==> src/rtl/bingo_board_renderer.sv <==
// Two-stage VGA pixel renderer for an N x N Bingo board: per-frame state snapshot,
// sprite-ROM tile addressing, blinking completed-line strikes and a cursor outline.
module bingo_board_renderer #(
  parameter int          GRID_N       = 5,
  parameter int          CELL_LOG2    = 6,
  parameter int          ORIGIN_X     = 160,
  parameter int          ORIGIN_Y     = 80,
  parameter int          VAL_W        = 5,
  parameter int          BLINK_FRAMES = 30,
  parameter int          LINE_W       = 4,
  parameter logic [11:0] FRAME_RGB    = 12'h732,
  parameter logic [11:0] CIRCLE_RGB   = 12'hC22,
  parameter logic [11:0] LINE_RGB     = 12'hFF0,
  parameter logic [11:0] CURSOR_RGB   = 12'h0F0
) (
  input  logic                            clk,
  input  logic                            rst,
  input  logic                            pix_en,
  input  logic [9:0]                      h_cnt,
  input  logic [9:0]                      v_cnt,
  input  logic                            valid_in,
  input  logic                            hsync_in,
  input  logic                            vsync_in,
  input  logic [VAL_W*GRID_N*GRID_N-1:0]  map,
  input  logic [GRID_N*GRID_N-1:0]        circle,
  input  logic [2*GRID_N+1:0]             line,
  input  logic [2:0]                      cursor_x,
  input  logic [2:0]                      cursor_y,
  input  logic                            cursor_en,
  output logic [VAL_W-1:0]                tile_id,
  output logic [CELL_LOG2-1:0]            tile_px,
  output logic [CELL_LOG2-1:0]            tile_py,
  input  logic [11:0]                     tile_rgb,
  input  logic                            circle_mask,
  input  logic [11:0]                     bg_rgb,
  output logic                            hsync,
  output logic                            vsync,
  output logic [11:0]                     vga_rgb
);

  localparam int CELL  = 1 << CELL_LOG2;
  localparam int BOARD = GRID_N * CELL;
  localparam int HW    = LINE_W / 2;
  localparam int NCELL = GRID_N * GRID_N;
  localparam int CI_W  = $clog2(NCELL);
  localparam int CNT_W = (BLINK_FRAMES > 1) ? $clog2(BLINK_FRAMES) : 1;

  logic [VAL_W*NCELL-1:0] map_s;
  logic [NCELL-1:0]       circle_s;
  logic [2*GRID_N+1:0]    line_s;
  logic [2:0]             cur_x_s, cur_y_s;
  logic                   cur_en_s;
  logic [CNT_W-1:0]       blink_cnt;
  logic                   blink_on;

  logic s1_valid, s1_hsync, s1_vsync, s1_in_board, s1_border;
  logic s1_strike, s1_cursor, s1_circled;

  logic [VAL_W-1:0] map_cells [NCELL];

  for (genvar i = 0; i < NCELL; i++) begin : g_cells
    assign map_cells[i] = map_s[i*VAL_W +: VAL_W];
  end

  function automatic logic near(input int d);
    return (d < HW) && (d > -HW);
  endfunction

  int                   hi, vi, dx, dy, pxi, pyi;
  logic                 in_board, ring;
  logic [2:0]           bx, by;
  logic [CELL_LOG2-1:0] px, py;
  logic [CI_W-1:0]      cell_lin;
  logic                 row_flag, col_flag, main_hit, anti_hit, strike, cursor_hit;

  assign hi  = int'(h_cnt);
  assign vi  = int'(v_cnt);
  assign dx  = hi - ORIGIN_X;
  assign dy  = vi - ORIGIN_Y;
  assign bx  = 3'(dx >> CELL_LOG2);
  assign by  = 3'(dy >> CELL_LOG2);
  assign px  = CELL_LOG2'(dx);
  assign py  = CELL_LOG2'(dy);
  assign pxi = int'(px);
  assign pyi = int'(py);

  assign in_board = (hi >= ORIGIN_X) && (hi < ORIGIN_X + BOARD) &&
                    (vi >= ORIGIN_Y) && (vi < ORIGIN_Y + BOARD);
  assign ring     = (hi >= ORIGIN_X - 2) && (hi < ORIGIN_X + BOARD + 2) &&
                    (vi >= ORIGIN_Y - 2) && (vi < ORIGIN_Y + BOARD + 2) && !in_board;
  assign cell_lin = in_board ? CI_W'(int'(by) * GRID_N + int'(bx)) : '0;

  // Strike geometry: rows/columns are bands through the cell centre, diagonals follow px==py
  assign row_flag = |(line_s[GRID_N-1:0] & (GRID_N'(1) << by));
  assign col_flag = |(line_s[2*GRID_N-1:GRID_N] & (GRID_N'(1) << bx));
  assign main_hit = line_s[2*GRID_N] && (bx == by) && near(pxi - pyi);
  assign anti_hit = line_s[2*GRID_N+1] && ((int'(bx) + int'(by)) == GRID_N - 1) &&
                    near(pxi + pyi - (CELL - 1));
  assign strike   = blink_on && in_board &&
                    ((row_flag && near(pyi - CELL/2)) || (col_flag && near(pxi - CELL/2)) ||
                     main_hit || anti_hit);

  assign cursor_hit = cur_en_s && in_board && (cur_x_s == bx) && (cur_y_s == by) &&
                      ((pxi <= 1) || (pxi >= CELL - 2) || (pyi <= 1) || (pyi >= CELL - 2));

  // Board state is frozen for the whole frame at the top-left pixel
  always_ff @(posedge clk) begin
    if (rst) begin
      map_s     <= '0;
      circle_s  <= '0;
      line_s    <= '0;
      cur_x_s   <= '0;
      cur_y_s   <= '0;
      cur_en_s  <= 1'b0;
      blink_cnt <= '0;
      blink_on  <= 1'b1;
    end else if (pix_en && (h_cnt == 10'd0) && (v_cnt == 10'd0)) begin
      map_s    <= map;
      circle_s <= circle;
      line_s   <= line;
      cur_x_s  <= cursor_x;
      cur_y_s  <= cursor_y;
      cur_en_s <= cursor_en;
      if (blink_cnt == CNT_W'(BLINK_FRAMES - 1)) begin
        blink_cnt <= '0;
        blink_on  <= ~blink_on;
      end else begin
        blink_cnt <= blink_cnt + 1'b1;
      end
    end
  end

  always_ff @(posedge clk) begin
    if (rst) begin
      s1_valid    <= 1'b0;
      s1_hsync    <= 1'b1;
      s1_vsync    <= 1'b1;
      s1_in_board <= 1'b0;
      s1_border   <= 1'b0;
      s1_strike   <= 1'b0;
      s1_cursor   <= 1'b0;
      s1_circled  <= 1'b0;
      tile_id     <= '0;
      tile_px     <= '0;
      tile_py     <= '0;
    end else if (pix_en) begin
      s1_valid    <= valid_in;
      s1_hsync    <= hsync_in;
      s1_vsync    <= vsync_in;
      s1_in_board <= in_board;
      s1_border   <= ring;
      s1_strike   <= strike;
      s1_cursor   <= cursor_hit;
      s1_circled  <= in_board && circle_s[cell_lin];
      tile_id     <= in_board ? map_cells[cell_lin] : '0;
      tile_px     <= in_board ? px : '0;
      tile_py     <= in_board ? py : '0;
    end
  end

  // ROM data arrives alongside stage-1 state, so colour selection happens here
  always_ff @(posedge clk) begin
    if (rst) begin
      vga_rgb <= '0;
      hsync   <= 1'b1;
      vsync   <= 1'b1;
    end else if (pix_en) begin
      hsync <= s1_hsync;
      vsync <= s1_vsync;
      if (!s1_valid)                       vga_rgb <= '0;
      else if (s1_in_board) begin
        if (s1_strike)                     vga_rgb <= LINE_RGB;
        else if (s1_cursor)                vga_rgb <= CURSOR_RGB;
        else if (s1_circled && circle_mask) vga_rgb <= CIRCLE_RGB;
        else if (tile_rgb != 12'h000)      vga_rgb <= tile_rgb;
        else                               vga_rgb <= bg_rgb;
      end
      else if (s1_border)                  vga_rgb <= FRAME_RGB;
      else                                 vga_rgb <= bg_rgb;
    end
  end

endmodule

==> config.mk <==
export PLATFORM = asap7
export DESIGN_NAME = bingo_board_renderer
export DESIGN_NICKNAME = d
export VERILOG_FILES = /design/src/rtl/bingo_board_renderer.sv
export SDC_FILE = /design/constraint.sdc
export NUM_CORES = 1
export LEC_CHECK = 0
export BUFFER_PORTS_ARGS = -buffer_cell BUFx3_ASAP7_75t_R
export CAP_MARGIN = 10
export CORE_ASPECT_RATIO = 2
export CORE_MARGIN = 1.5
export CORE_UTILIZATION = 50
export CORNER = BC
export CTS_CLUSTER_DIAMETER = 30
export DETAILED_ROUTE_END_ITERATION = 8
export GPL_TIMING_DRIVEN = 0
export HOLD_SLACK_MARGIN = 15.0
export PLACE_DENSITY = 0.77
export SLEW_MARGIN = 15
export SYNTH_ARGS = -nofsm -noshare
export SYNTH_HDL_FRONTEND = slang
export SYNTH_SLANG_ARGS = --single-unit
==> constraint.sdc <==
# times in ps, capacitances in fF
create_clock -name clk -period 330 [get_ports clk]
set_input_delay 33 -clock clk [delete_from_list [all_inputs] [get_ports clk]]
set_output_delay 33 -clock clk [all_outputs]
set_load 5 [all_outputs]
==> results of run 1 <==
## worst max-delay path, delay by kind of cell
family	cells	cell delay, ps
AOI/OAI and AO/OA	3	48
adders and majority gates	5	117
buffers and inverters	4	48
and+or+nand+nor	7	126
## final cells by class
type	instances	area share
inverter	75	0.01402
timing repair buffer	790	0.2576
sequential	214	0.2620
clock buffer	17	0.01892
clock inverter	2	0.002326
buffer	105	0.03679
tap	188	0.02302
multi-input combinational	857	0.3853
## through the flow
stage	instance area, um2	hold slack, ps	util	instances	TNS, ps
floorplan	166.1	34.98	-	1251	-64.41
global placement	192.9	44.20	0.5937	1682	-506.0
detailed placement	192.9	44.24	0.5937	1682	-504.2
CTS	223.1	-11.32	0.6870	2045	0
global route	238.2	14.50	0.7333	2248	-6.087
finish	238.2	15.48	0.7333	2248	0
## per-layer routing
metal,part of all wire,up-vias,track usage
M2,0.30,8377,0.2399
M6,0,4,0
M4,0.098,188,0.02680
M3,0.55,1157,0.3007
M5,0.054,8,0.03917
M7,0.00019,-,0
M1,-,6006,-
## how the worst max path moves through the flow
stage / endpoint / slack, ps
2_1_floorplan: s1_strike$_SDFFE_PP0P_ / -29
3_3_place_gp: tile_id[3]$_SDFFE_PP0P_ / -78
3_5_place_dp: tile_id[3]$_SDFFE_PP0P_ / -77
4_1_cts: s1_strike$_SDFFE_PP0P_ / 0.4
5_1_grt: s1_strike$_SDFFE_PP0P_ / -6
6_report: s1_strike$_SDFFE_PP0P_ / 4
## repair_timing
item / 4_1_cts / 5_1_grt
setup buffers: 2 / 1
pin swaps: 2 / 11
hold buffers: 342 / 202
hold endpoints to repair: 199 / 79
resized for setup: 1 / 6
endpoints found under the setup margin: 6 / 7
## power by group through the flow
stage | Sequential [mW] | Clock (mW) | Combinational [mW]
2_1_floorplan | 1.02 | 0 | 0.241
4_1_cts | 0.985 | 0.753 | 0.432
3_3_place_gp | 1.02 | 0 | 0.364
5_1_grt | 0.982 | 0.780 | 0.496
6_report | 0.982 | 0.762 | 0.482
3_5_place_dp | 1.02 | 0 | 0.366
## logic make-up after synthesis
family          Yosys count  synth area share
xor+xnor                 23           0.02258
fa+ha+maj                14           0.01508
compound gates          419            0.2965
flops                   214            0.3775
buf+inv                 180           0.06985
simple gates            401            0.2185
## sequential cells by signal, indices dropped and copies added, names as in the netlist, 3 cells and up
register   cells
tile_id        5
map_s        125
vga_rgb       12
cur_y_s        3
line_s        12
blink_cnt      5
tile_py        6
tile_px        6
circle_s      25
cur_x_s        3
## cells in the final DEF (no fill, tap or decap), types with 5 or more instances in the layout
| master | count |
|---|---|
| NOR2x1 | 31 |
| AOI211x1 | 8 |
| OAI21x1 | 18 |
| BUFx16f | 10 |
| AO21x1 | 61 |
| DFFHQNx1 | 214 |
| AND2x4 | 5 |
| OA21x2 | 48 |
| FAx1 | 9 |
| BUFx3 | 262 |
| OR3x1 | 28 |
| AO22x1 | 44 |
| AOI21x1 | 23 |
| XOR2x2 | 6 |
| AOI22x1 | 8 |
| OA22x2 | 5 |
| BUFx2 | 626 |
| OA221x2 | 5 |
| AND4x1 | 7 |
| AND3x2 | 5 |
| OA211x2 | 180 |
| NAND2x1 | 192 |
| AND3x1 | 25 |
| MAJx2 | 5 |
| OR2x2 | 13 |
| AO221x1 | 13 |
| XNOR2x2 | 14 |
| AND2x2 | 66 |
| INVx1 | 73 |
| OR4x1 | 14 |
## cell usage after synthesis
| master | number | share of area |
|---|---|---|
| OR4x1 | 14 | 0.0086 |
| OR5x1 | 4 | 0.0028 |
| AO32x2 | 1 | 0.00079 |
| XNOR2x1 | 3 | 0.0032 |
| XOR2x2 | 6 | 0.0058 |
| XNOR2x2 | 14 | 0.014 |
| OA221x2 | 5 | 0.0071 |
| AND5x1 | 4 | 0.0028 |
| AO21x1 | 61 | 0.032 |
| NAND2x1 | 192 | 0.10 |
| BUFx4f | 2 | 0.0014 |
| BUFx3 | 16 | 0.0085 |
| AO21x2 | 1 | 0.00062 |
| OR3x1 | 28 | 0.015 |
| OR2x2 | 13 | 0.0069 |
| BUFx2 | 83 | 0.037 |
| OR3x2 | 1 | 0.00062 |
| AOI211x1 | 8 | 0.0085 |
| OAI21x1 | 18 | 0.013 |
| AO32x1 | 1 | 0.00071 |
| AND2x2 | 71 | 0.038 |
| INVx1 | 75 | 0.020 |
| OA22x2 | 5 | 0.0044 |
| AND3x1 | 25 | 0.013 |
| AOI22x1 | 8 | 0.0071 |
| AOI21x1 | 23 | 0.016 |
| OA222x2 | 3 | 0.0032 |
| BUFx6f | 4 | 0.0035 |
| AO22x1 | 44 | 0.035 |
| FAx1 | 9 | 0.011 |
| DFFHQNx1 | 214 | 0.38 |
| OA211x2 | 180 | 0.13 |
| OA21x2 | 48 | 0.030 |
| AO221x1 | 13 | 0.011 |
| NOR3x1 | 2 | 0.0019 |
| AND3x2 | 5 | 0.0031 |
| NAND2x2 | 1 | 0.00088 |
| MAJx2 | 5 | 0.0040 |
| AND4x1 | 7 | 0.0043 |
| NOR2x1 | 31 | 0.016 |
| NOR2x2 | 1 | 0.00088 |
| NAND3x1 | 2 | 0.0019 |
==> results.json, run 1 <==
{
  "status": "finished, final reports clean",
  "rrSetupSlack_ps": 95,
  "finalSetupViolCount": 0,
  "seqPwrFrac": 0.441,
  "port_buffers": 243,
  "fp.dieH_um": 28.71,
  "h-tree-depth": 1,
  "multi_input_area_um2": 91.78,
  "p_switching_mw": 0.5823,
  "p_comb_frac": 0.216,
  "cellPowerDensity_nw_per_um2": 9347,
  "cp-start-kind": "input port",
  "synth-seq-cells": 214,
  "crit_start": "h_cnt[0]",
  "place_hpwl_mm": 3.650,
  "worstReg2RegEnd": "vga_rgb[0]$_SDFFE_PP0P_",
  "yosysUniqueCellTypes": 42,
  "worstPathArrival_ps": 375,
  "cp.required_ps": 379,
  "slew_headroom": 0.8023,
  "swShare": 0.2615,
  "drt-m2-wl_mm": 1.617,
  "initial_core_util": 0.5089,
  "crit_path_top_delay_cell": "FAx1",
  "whs_endpoint": "cur_y_s[0]$_SDFFE_PP0P_",
  "wl_m3_mm": 2.933,
  "num_vias": 15740,
  "drc": 0,
  "coreArea_um2": 324.8,
  "drive_above_1_share": 0.6199,
  "finalHoldViolCount": 0,
  "gr-total-overflow": 0,
  "io-pin-count": 251,
  "root_buffer": "BUFx8",
  "netlist_instances": 1251,
  "grt_setup_unrepaired": "yes",
  "syn_area_um2": 165.3,
  "ys_seq_area_frac": 0.3775,
  "drv_slew": 0,
  "tritoncts": "done",
  "antenna_left": 0,
  "syn_to_final_growth_pct": 44.08,
  "p_clk_frac": 0.342,
  "route.m4.wl_um": 527,
  "die_area_um2": 455.3,
  "regArea_um2": 62.40,
  "via_per_inst": 7.002,
  "p_leak_nw": 162.6,
  "r2r_cells": 9,
  "hold_path_depth": 4,
  "wl_per_cell_um": 2.388,
  "fin_nets": 2284,
  "rows": 94,
  "path_cells": "BUFx12f > INVx4 > AND2x4 > FAx1 > MAJx2 > MAJx2 > FAx1 > INVx1 > FAx1 > BUFx3 > NOR2x1 > AND5x1 > NOR2x1 > OR4x1 > AO21x1 > AND2x2 > OA222x2 > OR4x1 > AOI21x1",
  "clk_pin_slew_ps": 16,
  "p_total_mw": 2.226,
  "clk_latency_ps": 66,
  "post-place-ws_ps": -77.17,
  "end_kind": "flip-flop",
  "drt_iter0_drc": 295,
  "grt_pass1_wl_mm": 7.380,
  "fin_worst_skew_ps": 6.490,
  "numClockSinks": 214,
  "path_max_fanout": 5,
  "cts_buffer_depth": 3,
  "die_w_um": 15.86,
  "cap_violations": 0,
  "firstDrtPassIters": 4,
  "reg2reg_from": "s1_circled$_SDFFE_PP0P_",
  "max_stage_delay_ps": 35,
  "max_freq_mhz": 3063,
  "grt_util_all_layers": 0.1268,
  "setup_ws_ps": 3.562,
  "wirelength_mm": 5.368,
  "intPower_mw": 1.644,
  "n_antenna_cell": 0,
  "n_fill_cell": 1465,
  "grt_max_degree": 30,
  "min-delay-start": "cursor_y[0]",
  "avgSynthCellArea_um2": 0.1321,
  "worst_pin_slew_ps": 63.25,
  "finalCritPeriodShare": 0.9892,
  "cp_common_cell": "FAx1",
  "min_path_type": "in2reg",
  "synth_nets": 1480,
  "critPathKind": "in2reg",
  "min_period_ps": 326.4,
  "cts_buffers": 12,
  "grt_pass1_vias": 14180,
  "place.gp.congestion": 0.6060,
  "synth_warnings": 1,
  "ir_worst_vdd_mv": 4.980
}
Note: power is estimated with default switching activity, not from simulation.
==> run 2, diff against run 1 <==
--- a/config.mk
+++ b/config.mk
@@ -15,7 +15,8 @@
 export DETAILED_ROUTE_END_ITERATION = 8
 export GPL_TIMING_DRIVEN = 0
 export HOLD_SLACK_MARGIN = 15.0
-export PLACE_DENSITY = 0.77
+export PLACE_DENSITY = 0.74
+export SKIP_LAST_GASP = 1
 export SLEW_MARGIN = 15
 export SYNTH_ARGS = -nofsm -noshare
 export SYNTH_HDL_FRONTEND = slang
==> constraint.sdc (replaced) <==
# times in ps, capacitances in fF
create_clock -name clk -period 420 [get_ports clk]
set_input_delay 42 -clock clk [delete_from_list [all_inputs] [get_ports clk]]
set_output_delay 42 -clock clk [all_outputs]
set_load 5 [all_outputs]
==> results.json, run 2 (synthesized netlist as in run 1, its figures left out) <==
{
  "status": "finished, final reports clean",
  "post-place-ws_ps": -2.035,
  "layout_commonest_cell": "BUFx2",
  "reg.largest.list": "map_s (125), circle_s (25)",
  "slew_headroom": 0.7890,
  "io-pin-count": 251,
  "cts_buffers": 12,
  "finalCritPeriodShare": 0.8491,
  "rrSetupSlack_ps": 199,
  "top_register": "map_s",
  "fp.dieH_um": 28.71,
  "max_freq_mhz": 2804,
  "post_cts_resized": 0,
  "antenna_left": 0,
  "mostFrequentLayoutCells": "BUFx2 (444), BUFx3 (259), DFFHQNx1 (214), NAND2x1 (192), OA211x2 (180)",
  "coreArea_um2": 324.8,
  "path_cells": "BUFx3 > BUFx3 > OA21x2 > XNOR2x2 > FAx1 > OR2x2 > NOR3x1 > BUFx3 > BUFx2 > AO21x1 > AOI21x1 > AOI211x1 > OAI21x1 > AND3x2",
  "drc": 0,
  "finalHoldViolCount": 0,
  "place_area_um2": 192.0,
  "rows": 94,
  "drt_iter0_drc": 269,
  "n_antenna_cell": 0,
  "max_stage_delay_ps": 52,
  "postCtsSetupBuffers": 0,
  "min_path_type": "in2reg",
  "port_buffers": 243,
  "root_buffer": "BUFx8",
  "cellPowerDensity_nw_per_um2": 7670,
  "wirelength_mm": 4.918,
  "min_period_ps": 356.6,
  "p_leak_nw": 148.1,
  "via_per_inst": 7.039,
  "dp_cells": 1682,
  "numClockSinks": 214,
  "cp-start-kind": "input port",
  "critPathKind": "in2reg",
  "firstDrtPassIters": 6,
  "setup_ws_ps": 63.37,
  "place_hpwl_mm": 3.670,
  "largest_reg_flops": 125,
  "grt_util_all_layers": 0.1270,
  "end_kind": "flip-flop",
  "drv_slew": 0,
  "grt_pass1_vias": 14010,
  "tritoncts": "done",
  "fin_nets": 2098,
  "cp.required_ps": 473,
  "n_fill_cell": 1613,
  "p_total_mw": 1.716,
  "die_area_um2": 455.3,
  "crit_path_top_delay_cell": "FAx1",
  "h-tree-depth": 1,
  "initial_core_util": 0.5089,
  "syn_to_final_growth_pct": 35.35,
  "ir_worst_vdd_mv": 3.478,
  "place.gp.congestion": 0.6032,
  "drive_above_1_share": 0.5808,
  "grt_setup_unrepaired": "no",
  "gr-total-overflow": 0,
  "num_vias": 14520,
  "clk_latency_ps": 66,
  "finalNonFillerCells": 2063,
  "finalSetupViolCount": 0,
  "timing.hold.ws_ps": 17.01,
  "grt_max_degree": 30,
  "final_area_um2": 223.7,
  "cts_buffer_depth": 3,
  "worstPathArrival_ps": 410,
  "path_max_fanout": 10,
  "post-route-util": 0.6888,
  "grt_pass1_wl_mm": 7.360,
  "tns_ps": 0,
  "cp_common_cell": "BUFx3",
  "fin_worst_skew_ps": 6.123,
  "worst_pin_slew_ps": 67.52,
  "die_w_um": 15.86,
  "wl_per_cell_um": 2.384,
  "cap_violations": 0,
  "clk_pin_slew_ps": 15
}
## run 2: changes by cell type in the layout (fill, tap and decap cells not counted), sizes merged
cell / change
BUF: -187
CKINVDC: +2
## run 2: path summary, 6_finish.rpt
kind                                  from                  endpoint  cells past startpoint
setup / recovery                  v_cnt[4]   tile_id[1]$_SDFFE_PP0P_                     14
hold / removal                   bg_rgb[3]   vga_rgb[3]$_SDFFE_PP0P_                      4
setup reg to reg   s1_circled$_SDFFE_PP0P_   vga_rgb[3]$_SDFFE_PP0P_                      8
hold reg to reg   vga_rgb[11]$_SDFFE_PP0P_  vga_rgb[11]$_SDFFE_PP0P_                      3
## run 2: routing by layer
metal  vias up  GRT usage  wire (um)
M7           -          0          0
M3         960     0.2999       2708
M6           2          0          0
M5           4    0.03690        210
M1        5636          -          -
M2        7767     0.2403       1502
M4         152    0.03099        497
## run 2: report_power, final
| part | internal [mW] | switching [mW] |
|---|---|---|
| Clock | 0.296 | 0.285 |
| Combinational | 0.203 | 0.161 |
| Sequential | 0.769 | 0.00185 |
| Total | 1.27 | 0.447 |
## run 2: layout make-up
| cell class | instances | area [um2] | area share |
|---|---|---|---|
| Inverter | 75 | 3.281 | 0.01466 |
| Buffer | 105 | 8.267 | 0.03695 |
| Clock inverter | 4 | 1.064 | 0.004757 |
| Tap cell | 188 | 5.482 | 0.02450 |
| Clock buffer | 16 | 4.316 | 0.01929 |
| Multi-Input combinational cell | 857 | 91.36 | 0.4083 |
| Timing Repair Buffer | 604 | 47.57 | 0.2126 |
| Sequential cell | 214 | 62.40 | 0.2789 |
## run 2: critical path: cells and delay by family
family	cells	cell delay, ps
xor gates and xnor gates	1	32
AOI/OAI and AO/OA	5	98
and+or+nand+nor	3	77
buffers and inverters	4	92
adders and majority gates	1	52
## run 2: timing repair
| item | in CTS | in global routing |
|---|---|---|
| endpoints found under the hold margin | 192 | 19 |
| endpoints found under the setup margin | 0 | 0 |
| hold buffers | 341 | 20 |
==> run 3, diff against run 2 <==
--- a/config.mk
+++ b/config.mk
@@ -15,7 +15,7 @@
 export DETAILED_ROUTE_END_ITERATION = 8
 export GPL_TIMING_DRIVEN = 0
 export HOLD_SLACK_MARGIN = 15.0
-export PLACE_DENSITY = 0.74
+export PLACE_DENSITY = 0.77
 export SKIP_LAST_GASP = 1
 export SLEW_MARGIN = 15
 export SYNTH_ARGS = -nofsm -noshare
==> constraint.sdc (replaced) <==
# times in ps, capacitances in fF
create_clock -name clk -period 310 [get_ports clk]
set_input_delay 31 -clock clk [delete_from_list [all_inputs] [get_ports clk]]
set_output_delay 31 -clock clk [all_outputs]
set_load 5 [all_outputs]
==> results.json, run 3 (synthesized netlist as in run 1, its figures left out) <==
{
  "cellPowerDensity_nw_per_um2": 9937,
  "n_antenna_cell": 0,
  "finalNonFillerCells": 2272,
  "place.gp.congestion": 0.6065,
  "initial_core_util": 0.5089,
  "coreArea_um2": 324.8,
  "tns_ps": -18.03,
  "drv_slew": 0,
  "grt_util_all_layers": 0.1284,
  "mostFrequentLayoutCells": "BUFx2 (632), BUFx3 (273), DFFHQNx1 (214), NAND2x1 (192), OA211x2 (180)",
  "cts_buffers": 12,
  "n_fill_cell": 1489,
  "p_clk_frac": 0.343,
  "fp.dieH_um": 28.71,
  "whs_endpoint": "s1_vsync$_SDFFE_PP1P_",
  "min-delay-start": "rst",
  "reg.largest.list": "map_s (125), circle_s (25)",
  "max_freq_mhz": 3146,
  "largest_reg_flops": 125,
  "h-tree-depth": 1,
  "wirelength_mm": 5.387,
  "critPathKind": "in2reg",
  "status": "finished, violations left",
  "via_per_inst": 7.035,
  "io-pin-count": 251,
  "antenna_left": 0,
  "worstPathArrival_ps": 367,
  "grt_setup_unrepaired": "yes",
  "post-place-ws_ps": -94.93,
  "dp_cells": 1682,
  "num_vias": 15980,
  "tritoncts": "done",
  "numClockSinks": 214,
  "p_comb_frac": 0.220,
  "violations": "negative setup slack",
  "drt_iter0_drc": 308,
  "wl_per_cell_um": 2.371,
  "finalHoldViolCount": 0,
  "drc": 0,
  "swShare": 0.2589,
  "finalCritPeriodShare": 1.025,
  "clk_pin_slew_ps": 16,
  "cts_buffer_depth": 3,
  "fin_nets": 2307,
  "seqPwrFrac": 0.436,
  "syn_to_final_growth_pct": 45.71,
  "place_hpwl_mm": 3.648,
  "grt_max_degree": 29,
  "reg2reg_from": "s1_circled$_SDFFE_PP0P_",
  "r2r_cells": 9,
  "fin_worst_skew_ps": 6.399,
  "end_kind": "flip-flop",
  "layout_commonest_cell": "BUFx2",
  "p_leak_nw": 165.9,
  "worst_pin_slew_ps": 63.82,
  "worstReg2RegEnd": "vga_rgb[0]$_SDFFE_PP0P_",
  "gr-total-overflow": 0,
  "min_path_type": "in2reg",
  "final_area_um2": 240.9,
  "finalSetupViolCount": 6,
  "die_area_um2": 455.3,
  "path_max_fanout": 5,
  "setup_ws_ps": -7.863,
  "cp-start-kind": "input port",
  "top_register": "map_s",
  "grt_pass1_vias": 14180,
  "intPower_mw": 1.774,
  "clk_latency_ps": 65,
  "rrSetupSlack_ps": 74,
  "drive_above_1_share": 0.6252,
  "ir_worst_vdd_mv": 5.417,
  "firstDrtPassIters": 6,
  "hold_path_depth": 5,
  "rows": 94,
  "place_area_um2": 192.9,
  "cp.required_ps": 359,
  "slew_headroom": 0.8006,
  "grt_pass1_wl_mm": 7.474,
  "min_period_ps": 317.9,
  "port_buffers": 243,
  "p_switching_mw": 0.6198,
  "cap_violations": 0,
  "root_buffer": "BUFx8",
  "die_w_um": 15.86,
  "timing.hold.ws_ps": 17.71
}
-- run 3: cell count changes in the layout (fill, tap and decap cells not counted), sizes merged --
cell / before / now
BUF: 725 / 937
INV: 76 / 75
CKINVDC: 3 / 1
-- run 3: layer usage --
layer,part of all wire,vias up,wire length (um),track usage
M1,-,6053,-,-
M2,0.30,8551,1600,0.2426
M3,0.56,1217,2991,0.3003
M4,0.11,163,570,0.03370
M5,0.042,0,226,0.03856
M6,0,0,0,0.0005547
M7,0,-,0,0.0007289
-- run 3: area by class of cell --
class	instances	area [um2]	area share
flip-flops and latches	214	62.40	0.2591
plain buffers	104	8.967	0.03723
well taps	188	5.482	0.02276
clock buffers	19	4.782	0.01985
inverters	75	3.353	0.01392
repair buffers	814	63.53	0.2637
clock inverters	1	0.4082	0.001695
multi-input cells	857	91.96	0.3818
-- run 3: worst max path at each step --
stage | from | endpoint | slack (ps) | cells past startpoint
6_report | h_cnt[0] | s1_strike$_SDFFE_PP0P_ | -8 | 19
5_1_grt | v_cnt[0] | s1_strike$_SDFFE_PP0P_ | -19 | 18
4_1_cts | h_cnt[0] | s1_strike$_SDFFE_PP0P_ | -8 | 19
3_5_place_dp | v_cnt[4] | tile_id[3]$_SDFFE_PP0P_ | -95 | 14
3_3_place_gp | v_cnt[4] | tile_id[3]$_SDFFE_PP0P_ | -95 | 14
2_1_floorplan | h_cnt[0] | s1_strike$_SDFFE_PP0P_ | -47 | 17
-- run 3: critical path, cell delays in order --
cell	delay, ps
BUFx12f	11
INVx4	4
AND2x4	13
FAx1	18
MAJx2	25
MAJx2	22
FAx1	17
INVx1	12
FAx1	33
BUFx3	19
NOR2x1	7
AND5x1	32
NOR2x1	8
OR4x1	25
AO21x1	16
AND2x2	13
OA222x2	23
OR4x1	27
AOI21x1	9
-- run 3: power groups by stage --
stage	Sequential [mW]	Clock, mW	Combinational (mW)
4_1_cts	1.05	0.816	0.464
3_3_place_gp	1.08	0	0.388
2_1_floorplan	1.08	0	0.257
3_5_place_dp	1.08	0	0.389
6_report	1.04	0.822	0.527
5_1_grt	1.04	0.844	0.540
-- run 3: stage by stage --
step	power [mW]	util
4_1_cts	2.328	0.6892
2_1_floorplan	1.341	-
5_1_grt	2.429	0.7416
3_3_place_gp	1.472	0.5939
6_report	2.394	0.7416
3_5_place_dp	1.473	0.5939
-- run 3: repair_timing --
action | CTS | global route
gates resized for setup | 6 | 13
cloned | 0 | 3
pin swaps | 12 | 12
setup buffers | 6 | 11
setup endpoints to repair | 7 | 7
hold endpoints to repair | 199 | 79
hold buffers | 342 | 209
